$ cat src/rtl/query_dispatcher.sv
// Query dispatcher: steers each query (info beat plus N block beats) to one idle
// Smith-Waterman engine chosen round-robin, and tracks engine busy state.
module query_dispatcher #(
   parameter int NUM_ENGINES = 4,
   parameter int ENG_IDX_W   = 2,
   parameter int NUM_PES     = 64
) (
   input  logic                     clk,
   input  logic                     rst_n,
   input  logic [24:0]              ref_length_in,
   input  logic [24:0]              ref_addr_in,
   input  logic [15:0]              num_query_blocks_in,
   input  logic [15:0]              query_id_in,
   input  logic [31:0]              cell_score_threshold_in,
   input  logic                     query_info_valid_in,
   output logic                     query_info_rdy_out,
   input  logic [NUM_PES*2-1:0]     query_seq_block_in,
   input  logic                     query_seq_block_valid_in,
   output logic                     query_seq_block_rdy_out,
   output logic [24:0]              eng_ref_length_out,
   output logic [24:0]              eng_ref_addr_out,
   output logic [15:0]              eng_num_query_blocks_out,
   output logic [15:0]              eng_query_id_out,
   output logic [31:0]              eng_cell_score_threshold_out,
   output logic [NUM_PES*2-1:0]     eng_query_seq_block_out,
   output logic [NUM_ENGINES-1:0]   eng_query_info_valid_out,
   input  logic [NUM_ENGINES-1:0]   eng_query_info_rdy_in,
   output logic [NUM_ENGINES-1:0]   eng_query_seq_block_valid_out,
   input  logic [NUM_ENGINES-1:0]   eng_query_seq_block_rdy_in,
   input  logic [NUM_ENGINES-1:0]   eng_done_in,
   output logic [NUM_ENGINES-1:0]   eng_busy_out,
   output logic [ENG_IDX_W-1:0]     sel_engine_out,
   output logic [31:0]              dispatch_cnt_out
);

   typedef enum logic [1:0] {
      ST_IDLE   = 2'd0,
      ST_INFO   = 2'd1,
      ST_BLOCKS = 2'd2
   } state_t;

   state_t                 state_q, state_d;
   logic [ENG_IDX_W-1:0]   sel_q, sel_d;
   logic [ENG_IDX_W-1:0]   rr_ptr_q, rr_ptr_d;
   logic [15:0]            num_blocks_q, num_blocks_d;
   logic [15:0]            block_cnt_q, block_cnt_d;
   logic [NUM_ENGINES-1:0] busy_q, busy_d;
   logic [31:0]            dispatch_cnt_q, dispatch_cnt_d;

   logic [NUM_ENGINES-1:0] sel_onehot_s;
   logic [ENG_IDX_W:0]     cand_s;
   logic [ENG_IDX_W-1:0]   free_idx_s;
   logic                   all_busy_s;
   logic                   info_xfer_s;
   logic                   blk_xfer_s;

   assign eng_ref_length_out           = ref_length_in;
   assign eng_ref_addr_out             = ref_addr_in;
   assign eng_num_query_blocks_out     = num_query_blocks_in;
   assign eng_query_id_out             = query_id_in;
   assign eng_cell_score_threshold_out = cell_score_threshold_in;
   assign eng_query_seq_block_out      = query_seq_block_in;

   assign eng_busy_out     = busy_q;
   assign sel_engine_out   = sel_q;
   assign dispatch_cnt_out = dispatch_cnt_q;

   assign sel_onehot_s = NUM_ENGINES'(1) << sel_q;
   assign all_busy_s   = &busy_q;
   assign info_xfer_s  = query_info_valid_in && query_info_rdy_out;
   assign blk_xfer_s   = query_seq_block_valid_in && query_seq_block_rdy_out;

   // First idle engine at or after rr_ptr; walking offsets downward lets the smallest offset win.
   always_comb begin
      free_idx_s = '0;
      cand_s     = '0;
      for (int k = NUM_ENGINES - 1; k >= 0; k--) begin
         cand_s = {1'b0, rr_ptr_q} + (ENG_IDX_W+1)'(k);
         if (cand_s >= (ENG_IDX_W+1)'(NUM_ENGINES)) begin
            cand_s = cand_s - (ENG_IDX_W+1)'(NUM_ENGINES);
         end else begin
            cand_s = cand_s;
         end
         if (!busy_q[cand_s[ENG_IDX_W-1:0]]) begin
            free_idx_s = cand_s[ENG_IDX_W-1:0];
         end else begin
            free_idx_s = free_idx_s;
         end
      end
   end

   // Handshake routing: only the selected engine sees valid, upstream rdy comes from it alone.
   always_comb begin
      eng_query_info_valid_out      = '0;
      eng_query_seq_block_valid_out = '0;
      query_info_rdy_out            = 1'b0;
      query_seq_block_rdy_out       = 1'b0;
      case (state_q)
         ST_INFO: begin
            eng_query_info_valid_out = query_info_valid_in ? sel_onehot_s : '0;
            query_info_rdy_out       = eng_query_info_rdy_in[sel_q];
         end
         ST_BLOCKS: begin
            eng_query_seq_block_valid_out = query_seq_block_valid_in ? sel_onehot_s : '0;
            query_seq_block_rdy_out       = eng_query_seq_block_rdy_in[sel_q];
         end
         default: begin
            query_info_rdy_out      = 1'b0;
            query_seq_block_rdy_out = 1'b0;
         end
      endcase
   end

   // Next-state logic; a busy set on info transfer overrides a same-cycle done pulse.
   always_comb begin
      state_d        = state_q;
      sel_d          = sel_q;
      rr_ptr_d       = rr_ptr_q;
      num_blocks_d   = num_blocks_q;
      block_cnt_d    = block_cnt_q;
      dispatch_cnt_d = dispatch_cnt_q;
      busy_d         = busy_q & ~eng_done_in;
      case (state_q)
         ST_IDLE: begin
            if (query_info_valid_in && !all_busy_s) begin
               sel_d        = free_idx_s;
               num_blocks_d = num_query_blocks_in;
               state_d      = ST_INFO;
            end else begin
               state_d = ST_IDLE;
            end
         end
         ST_INFO: begin
            if (info_xfer_s) begin
               busy_d         = busy_d | sel_onehot_s;
               dispatch_cnt_d = dispatch_cnt_q + 32'd1;
               block_cnt_d    = 16'd0;
               if (sel_q == ENG_IDX_W'(NUM_ENGINES - 1)) begin
                  rr_ptr_d = '0;
               end else begin
                  rr_ptr_d = sel_q + ENG_IDX_W'(1);
               end
               if (num_blocks_q != 16'd0) begin
                  state_d = ST_BLOCKS;
               end else begin
                  state_d = ST_IDLE;
               end
            end else begin
               state_d = ST_INFO;
            end
         end
         ST_BLOCKS: begin
            if (blk_xfer_s) begin
               block_cnt_d = block_cnt_q + 16'd1;
               if (block_cnt_q == num_blocks_q - 16'd1) begin
                  state_d = ST_IDLE;
               end else begin
                  state_d = ST_BLOCKS;
               end
            end else begin
               state_d = ST_BLOCKS;
            end
         end
         default: begin
            state_d = ST_IDLE;
         end
      endcase
   end

   // State registers.
   always_ff @(posedge clk or negedge rst_n) begin
      if (!rst_n) begin
         state_q        <= ST_IDLE;
         sel_q          <= '0;
         rr_ptr_q       <= '0;
         num_blocks_q   <= 16'd0;
         block_cnt_q    <= 16'd0;
         busy_q         <= '0;
         dispatch_cnt_q <= 32'd0;
      end else begin
         state_q        <= state_d;
         sel_q          <= sel_d;
         rr_ptr_q       <= rr_ptr_d;
         num_blocks_q   <= num_blocks_d;
         block_cnt_q    <= block_cnt_d;
         busy_q         <= busy_d;
         dispatch_cnt_q <= dispatch_cnt_d;
      end
   end

endmodule
$ cat config.mk
export PLATFORM = asap7
export DESIGN_NAME = query_dispatcher
export DESIGN_NICKNAME = d
export VERILOG_FILES = /design/src/rtl/query_dispatcher.sv
export SDC_FILE = /design/constraint.sdc
export NUM_CORES = 1
export LEC_CHECK = 0
export ABC_AREA = 1
export BUFFER_PORTS_ARGS = -buffer_cell BUFx2_ASAP7_75t_R
export CAP_MARGIN = 20
export CORE_ASPECT_RATIO = 1.1
export CORE_MARGIN = 2
export CORE_UTILIZATION = 38
export CORNER = WC
export CTS_CLUSTER_DIAMETER = 25
export DETAILED_ROUTE_END_ITERATION = 10
export PLACE_DENSITY = 0.88
export SYNTH_ARGS = -nofsm -noshare
export SYNTH_HDL_FRONTEND = slang
export SYNTH_SLANG_ARGS = --single-unit
$ cat constraint.sdc
# times in ps, capacitances in fF
create_clock -name clk -period 440 [get_ports clk]
set_input_delay 22 -clock clk [delete_from_list [all_inputs] [get_ports clk]]
set_output_delay 22 -clock clk [all_outputs]
set_load 5 [all_outputs]
==> metrics.txt, run 1 <==
status=finished with violations; failing checks=setup timing; Final Cycle Share=1.08; Int Pwr=0.247 mW; placed inst area=89.6 um2; ys flop type=DFFASRHQNx1; Max clock buf depth=2; Rows=58; vias per inst=6.36; FF+latch area=28.1 um2; worst path required time=509 ps; dominant cell type by area after synthesis=DFFASRHQNx1; Sw Pwr=0.146 mW; max-slew violation count=0; fmax=2110 MHz; setup ws final=-33.8 ps; largest net degree at the start of global routing=44; complex-gate fraction of the synthesized area=0.112; Setup CP Type=register to register; Die Y=20.0 um; Final Hold Vio Count=0; gr usage total=0.0591; Starting Density=0.390; Leak=1300 nW; Area contributors post-synth=DFFASRHQNx1 (32%), BUFx2 (21%), XOR2x2 (5.8%); clk slew on worst S/H paths=36 ps; slowest stage delay, CP=99 ps; M2 wire length=596 um; Power per Cell Area=4010 nW/um2; area of the mapped netlist=88.4 um2; synth cell count leaders=BUFx2 (253), INVx1 (82), DFFASRHQNx1 (74); Slew headroom=0.622; fraction of layout cells with a size suffix above 1=0.444; register area share after synthesis=0.317; placed cell count=873; TritonCTS Sinks=74; area of the multi-input gates=38.4 um2; yosys warns=1; IO Count=548; final WL=1.87 mm; asr flop ratio synth=1.00; Crit path max-delay family=simple AND/OR/NAND/NOR gates; Data arrival, critical path=542 ps; vias=6,052; vias in the first global route=5,647; adder-cell share of the synthesized area=0; crit path time final=474 ps; largest family of logic cells by synthesized area=buffers and inverters; Setup crit start kind=register; GR Overflow Total=0; R2R Setup Slk=-34 ps; post-synth top area share=0.317; ANT cells=0; TritonCTS Buffers=9; Max Cap Viol=0; die width=18.5 um; combinational share of power=0.334; crit-path cells=BUFx6f > BUFx2 > NAND2x1 > AOI21x1 > OAI21x1 > INVx2 > NOR2x2 > INVx6 > AND2x4 > INVx3 > OR3x1 > AND3x1; non-filler cells, final=951; #FFs+latches synth=74; simple-gate portion of the synthesized area=0.240; Nets=1,089; switching share of power=0.370; htree depth=3; measured slew at the worst slew-check pin=121 ps; average wire per standard cell=1.96 um; CTS tree=done; antenna viol nets, final=0; M3 WL=871 um; Final Wtd Congestion=0.556; skew final=6.96 ps; routed wl M4=213 um; Buf/Inv on CP=5; synthesized-area fraction occupied by xor and xnor cells=0.0635; CTS root buf=BUFx4; most frequent cell after synthesis=BUFx2; fill cell count=1,101; synthesis-to-layout area growth=11.2%; DRC viols=0; first-pass GRT wire length=2.85 mm; Iter 0 DRT Violations=105; maximum VDD drop=1.57 mV; Clock Latency Late Sink=95 ps; area of the die=371 um2; Worst Hold Class=input pin to register; Pre-Repair DR Iteration Count=4; Critical-path top delay cell=DFFASRHQNx1; worst-path fanout max=6; post-synth cell types=39; Syn Area/Cell=0.115 um2; clock power share=0.269; final setup fails=43; Worst Setup End Kind=register; port bufs=95; RSZ-0062 raised after global routing=yes; CORE AREA=227 um2; final instance area=98.2 um2; Post-Synthesis Cells=767; HPWL Detailed=1.49 mm; register share of total power=0.397
-- layout make-up --
cell class | instances | area share
multi-input cells | 344 | 0.391
flip-flops and latches | 74 | 0.286
repair buffers | 238 | 0.194
inverters | 90 | 0.0447
well taps | 116 | 0.0344
tie cells | 74 | 0.0329
clock buffers | 12 | 0.0142
clock inverters | 3 | 0.00267
-- worst register-to-register path: stages, from the launching register on --
cell,delay [ps]
DFFASRHQNx1,99
BUFx6f,46
BUFx2,42
NAND2x1,24
AOI21x1,23
OAI21x1,29
INVx2,23
NOR2x2,32
INVx6,20
AND2x4,34
INVx3,12
OR3x1,27
AND3x1,38
-- worst paths after layout --
path                                        end  depth (start not counted)                  from
max in group asynchronous      num_blocks_q[13]                          5                 rst_n
max reg2reg                      block_cnt_q[3]                         12     sel_engine_out[0]
min in group asynchronous  dispatch_cnt_out[24]                          5                 rst_n
min reg2reg                dispatch_cnt_out[31]                          1  dispatch_cnt_out[31]
max                              block_cnt_q[3]                         12     sel_engine_out[0]
min                             eng_busy_out[2]                          5        eng_done_in[2]
-- registers in the layout (all words and copies together) (netlist names) --
register and cells:
sel_engine_out 2, num_blocks_q 16, eng_busy_out 4, dispatch_cnt_out 32, state_q 2, rr_ptr_q 2
block_cnt_q 16
-- layout by cell type, fill, tap and decap left out, types with 12 or more instances in the layout --
master	instances
AO21x1	34
INVx1	76
BUFx6f	16
XOR2x2	32
AND2x2	12
BUFx3	14
TIEHIx1	74
DFFASRHQNx1	74
NAND2x2	12
AND3x1	38
AOI21x1	17
BUFx2	207
OAI21x1	17
NAND3x1	12
NAND2x1	47
NOR2x2	12
NOR2x1	51
-- cells by family after synthesis --
logic type,count (synthesis)
xor gates and xnor gates,35
buffers and inverters,348
DFF,74
and+or+nand+nor,217
other,1
AOI/OAI and AO/OA,92
-- metrics by stage --
step           TNS [ps]  power (mW)  hold WS (ps)  setup slack [ps]  utilization
2_1_floorplan      -284       0.330         -6.25             -34.3            -
3_3_place_gp       -757       0.282          38.9             -41.4        0.395
3_5_place_dp       -981       0.284          39.8             -47.3        0.395
4_1_cts            -538       0.395         0.227             -32.7        0.425
5_1_grt           -1389       0.409         0.899             -48.7        0.433
6_report           -791       0.394          5.46             -33.8        0.433
-- what timing repair did --
action | in CTS | in global routing
pin swaps | 20 | 19
endpoints found under the hold margin | 63 | 1
setup buffers | 8 | 9
hold buffers | 46 | 1
setup endpoints to repair | 41 | 50
-- power groups by stage --
stage,combinational [mW],clock [mW],sequential (mW)
after global routing,0.139,0.113,0.157
after detailed placement,0.124,0,0.160
after floorplan,0.171,0,0.159
final,0.132,0.106,0.156
after CTS,0.131,0.107,0.157
after global placement,0.122,0,0.160
-- metal layers --
metal,GRT usage,vias to the layer above,part of all wire
M3,0.117,282,0.47
M6,0.0237,2,0.034
M2,0.110,3054,0.32
M4,0.0317,382,0.11
M1,-,2196,-
M5,0.0163,136,0.064
M7,0,-,0
Power figures use the tool's default switching activity.
==> run 2: changes to the inputs <==
CORE_AREA = 2 2 16.9 17.1   (was unset)
CORE_ASPECT_RATIO = unset   (was 1.1)
CORE_MARGIN = unset   (was 2)
CORE_UTILIZATION = unset   (was 38)
DIE_AREA = 0 0 18.9 19.1   (was unset)
clock period = 475 ps   (was 440 ps; I/O delays follow)
==> run 2 against run 1 <==
The flow still finishes with violations (setup timing). Combinational power decreased by 13%. Register-to-register slack improved by 16 ps. Worst setup slack improved by 16 ps. Hold slack better by 0.98 ps. Sequential power fell by 6%. Cell count fell by 3.8%. Total power decreased by 10%. Routed wire length rose by 5.6%. Clock power shrank 12%.
==> metrics.txt, run 2 (synthesis gave the netlist of run 1 again) <==
largest net degree at the start of global routing=42; Min Hold Slack=6.44 ps; status=finished with violations; Final Core Density=0.431; Worst Hold Class=input pin to async pin; Sw Pwr=0.135 mW; max-slew violation count=0; Top Usage Layer GRT=M2; max reg flops=32; fraction of layout cells with a size suffix above 1=0.410; final setup fails=20; M3 Use GR=0.109; FF+latch area=28.1 um2; M2 GRT Util=0.120; Die Y=19.1 um; final instance area=94.7 um2; Worst Setup End Kind=register; skew final=7.02 ps; Int Pwr=0.219 mW; area of the multi-input gates=37.9 um2; antenna viol nets, final=0; Crit path max-delay family=simple AND/OR/NAND/NOR gates; Leak=1200 nW; Final Hold Vio Count=0; switching share of power=0.380; clock power share=0.262; setup ws final=-17.8 ps; ANT cells=0; reg2reg start=sel_engine_out[0]; Stages on worst setup path=12; Setup CP Type=register to register; failing checks=setup timing; CTS tree=done; Clock Latency Late Sink=95 ps; Nets=1,058; most frequent cells in the layout=BUFx2 (182), INVx1 (81), DFFASRHQNx1 (74), TIEHIx1 (74), NOR2x1 (52); TritonCTS Sinks=74; vias in the first global route=5,597; Iter 0 DRT Violations=74; vias=5,930; Starting Density=0.402; crit-path cells=BUFx6f > NAND2x2 > NOR2x2 > AOI21x1 > AOI21x1 > BUFx3 > NOR2x2 > INVx6 > AND2x4 > INVx2 > OR3x1 > AND3x1; M4 usage=0.0471; TritonCTS Buffers=9; Rows=55; Max Cap Viol=0; IO Count=548; htree depth=3; register share of total power=0.413; average wire per standard cell=2.15 um; Final Cycle Share=1.04; CTS root buf=BUFx4; HPWL Detailed=1.57 mm; Critical-path top delay cell=DFFASRHQNx1; final WL=1.97 mm; slowest stage delay, CP=106 ps; Data arrival, critical path=561 ps; Buf/Inv on CP=4; R2R Setup Slk=-18 ps; RSZ-0062 raised after global routing=yes; worst path required time=543 ps; synthesis-to-layout area growth=7.19%; GR Overflow Total=0; combinational share of power=0.325; Setup crit start kind=register; die width=18.9 um; DRC viols=0; vias per inst=6.48; placed inst area=86.3 um2; RR Endpoint=block_cnt_q[3]; worst-path fanout max=5; clk slew on worst S/H paths=38 ps; first-pass GRT wire length=2.96 mm; port bufs=95; crit path time final=493 ps; fmax=2030 MHz; gr usage total=0.0643; Slew headroom=0.513; most common cell after layout, fill and taps aside=BUFx2; measured slew at the worst slew-check pin=156 ps; CORE AREA=220 um2; Final Wtd Congestion=0.544; Pre-Repair DR Iteration Count=4; area of the die=361 um2; Power per Cell Area=3750 nW/um2; fill cell count=1,065; Final Power=0.355 mW; cell count of the worst reg-to-reg path=12; maximum VDD drop=1.43 mV; Max clock buf depth=2
run 2: through the flow:
step           std cells  TNS (ps)  setup WS, ps
2_1_floorplan        840     -1.07         -1.07
3_3_place_gp         832     -76.2         -11.7
3_5_place_dp         832      -183         -23.3
4_1_cts              902      -145         -13.4
5_1_grt              915      -729         -38.8
6_report             915      -192         -17.8
run 2: layout make-up:
type / count / share of cell area
clock inverters: 6 / 0.00508
inverters: 90 / 0.0454
clock buffers: 10 / 0.0118
well taps: 110 / 0.0339
multi-input cells: 344 / 0.400
flip-flops and latches: 74 / 0.296
repair buffers: 207 / 0.174
tie cells: 74 / 0.0342
run 2: repair_timing:
action                                  CTS  global route
endpoints found under the setup margin   18            29
hold buffers                             46             2
setup buffers                             8            11
cloned                                    0             0
pin swaps                                14             7
hold endpoints to repair                 61             2
run 2: how the worst max path moves through the flow:
stage / startpoint / end / slack [ps]
detailed placement: sel_engine_out[0] / block_cnt_q[11] / -23
finish: sel_engine_out[0] / block_cnt_q[3] / -18
global route: sel_engine_out[0] / block_cnt_q[11] / -39
floorplan: dispatch_cnt_out[1] / dispatch_cnt_out[29] / -1
global placement: sel_engine_out[0] / block_cnt_q[11] / -12
CTS: sel_engine_out[0] / block_cnt_q[11] / -13
run 2: power by group through the flow:
stage / registers, mW / logic [mW] / clock network (mW)
6_report: 0.146 / 0.115 / 0.0931
5_1_grt: 0.148 / 0.122 / 0.0995
4_1_cts: 0.146 / 0.115 / 0.0951
3_5_place_dp: 0.149 / 0.109 / 0
3_3_place_gp: 0.149 / 0.107 / 0
2_1_floorplan: 0.147 / 0.158 / 0
run 2: worst reg2reg max path, stage by stage, from the launching register on:
cell and delay, ps:
DFFASRHQNx1 106, BUFx6f 48, NAND2x2 29, NOR2x2 18, AOI21x1 28, AOI21x1 33
BUFx3 45, NOR2x2 28, INVx6 19, AND2x4 34, INVx2 13, OR3x1 28
AND3x1 39
run 2: layer usage:
metal	part of all wire	wire length, um	up-vias
M6	0.048	94	2
M2	0.32	621	2954
M1	-	-	2135
M7	0	0	-
M3	0.40	792	366
M4	0.15	298	321
M5	0.082	162	152
==> run 3: changes to the inputs <==
SETUP_SLACK_MARGIN = 40.0   (was unset)
==> run 3 against run 2 <==
The flow still finishes with violations (setup timing). Count of clock-buffer cells in the layout increased by 3. Hold slack got worse by 2.3 ps. Sequential cell count did not move. Worst setup slack better by 6.3 ps. Die area unchanged. Non-clock buffer count up 2. Sequential power hardly changed. Critical endpoint is now block_cnt_q[15].
==> metrics.txt, run 3 (synthesis gave the netlist of run 1 again) <==
Final Power=0.361 mW; Critical-path top delay cell=DFFASRHQNx1; port bufs=95; vias per inst=6.41; RSZ-0062 raised after global routing=yes; DRC viols=0; M2 wire length=609 um; fill cell count=1,061; Rows=55; Final Wtd Congestion=0.557; status=finished with violations; Power per Cell Area=3770 nW/um2; TritonCTS Buffers=9; final setup fails=22; Max clock buf depth=2; Worst Hold Class=input pin to async pin; Die Y=19.1 um; dpl ws=-24.3 ps; vias=5,874; Pre-Repair DR Iteration Count=4; gr usage total=0.0618; htree depth=3; total negative slack=-118 ps; Setup crit start kind=register; CTS root buf=BUFx4; die width=18.9 um; routed wl M4=269 um; Max Cap Viol=0; Clock Latency Late Sink=94 ps; clk slew on worst S/H paths=37 ps; Final Core Density=0.436; crit path time final=487 ps; Nets=1,060; ANT cells=0; TritonCTS Sinks=74; worst-path fanout max=6; placed cell count=831; HPWL Detailed=1.51 mm; measured slew at the worst slew-check pin=118 ps; final WL=1.90 mm; Setup CP Type=register to register; first-pass GRT wire length=2.88 mm; Leak=1230 nW; CORE AREA=220 um2; Min Hold Slack=4.12 ps; final instance area=95.8 um2; antenna viol nets, final=0; M3 WL=789 um; Iter 0 DRT Violations=86; GR Overflow Total=0; largest net degree at the start of global routing=43; max-slew violation count=0; Worst Setup End Kind=register; failing checks=setup timing; skew final=7.68 ps; area of the die=361 um2; Final Hold Vio Count=0; maximum VDD drop=1.63 mV; max reg flops=32; average wire per standard cell=2.07 um; vias in the first global route=5,559; worst path required time=541 ps; synthesis-to-layout area growth=8.45%; IO Count=548; fraction of layout cells with a size suffix above 1=0.418; non-filler cells, final=917; Final Cycle Share=1.02; fmax=2060 MHz; setup ws final=-11.5 ps; Data arrival, critical path=552 ps; most frequent cells in the layout=BUFx2 (176), INVx1 (78), DFFASRHQNx1 (74), TIEHIx1 (74), NOR2x1 (52); placed inst area=86.8 um2; slowest stage delay, CP=103 ps; Starting Density=0.402; Slew headroom=0.631; most common cell after layout, fill and taps aside=BUFx2; crit-path cells=BUFx6f > NAND2x2 > NOR2x2 > AOI21x1 > AOI21x1 > BUFx3 > OAI21x1 > NOR3x1 > NAND3x1 > OAI21x1 > NOR2x2; CTS tree=done
==> run 3: cell count changes in the layout (fill, tap and decap cells not counted), sizes merged <==
cell,previous run,this run
BUF,217,222
INV,96,93
==> run 3: worst paths after layout <==
check | from | to | slack, ps | cells past startpoint
max in group asynchronous | rst_n | num_blocks_q[14] | 417 | 4
hold / removal | rst_n | block_cnt_q[10] | 4 | 4
setup reg to reg | sel_engine_out[0] | block_cnt_q[15] | -12 | 11
hold reg to reg | dispatch_cnt_out[31] | dispatch_cnt_out[31] | 83 | 1
setup / recovery | sel_engine_out[0] | block_cnt_q[15] | -12 | 11
min in group clk | eng_done_in[1] | eng_busy_out[1] | 7 | 5
==> run 3: where the power goes <==
group	switching [mW]	internal, mW	total (mW)	leakage, nW
sequential	0.0163	0.130	0.147	189
combinational	0.0620	0.0502	0.113	1010
clock	0.0513	0.0497	0.101	31.1
total	0.130	0.230	0.361	1230
==> run 3: layer usage <==
metal | share of wire | global-route usage | up-vias
M7 | 0.0011 | 0 | -
M4 | 0.14 | 0.0413 | 313
M1 | - | - | 2139
M5 | 0.072 | 0.0187 | 160
M6 | 0.049 | 0.0322 | 16
M2 | 0.32 | 0.116 | 2883
M3 | 0.42 | 0.110 | 363
==> run 3: final cells by class <==
type	instances	area, um2	area share
clock buffers	13	1.57	0.0164
clock inverters	3	0.233	0.00243
inverters	90	4.34	0.0453
multi-input cells	344	38.0	0.397
flip-flops and latches	74	28.1	0.293
well taps	110	3.21	0.0335
tie cells	74	3.24	0.0338
repair buffers	209	17.2	0.179
==> run 3: what timing repair did <==
| action | CTS | global route |
|---|---|---|
| hold buffers | 44 | 2 |
| pin swaps | 18 | 11 |
| cloned | 0 | 1 |
| hold endpoints to repair | 62 | 2 |
| setup buffers | 11 | 12 |
| setup endpoints to repair | 48 | 54 |
==> run 3: worst max-delay path, delay by kind of cell, from the launching register on <==
| family | cells | cell delay [ps] |
|---|---|---|
| AO/OA/AOI/OAI | 4 | 127 |
| buffers and inverters | 2 | 97 |
| flip-flops | 1 | 103 |
| AND/OR/NAND/NOR | 5 | 130 |
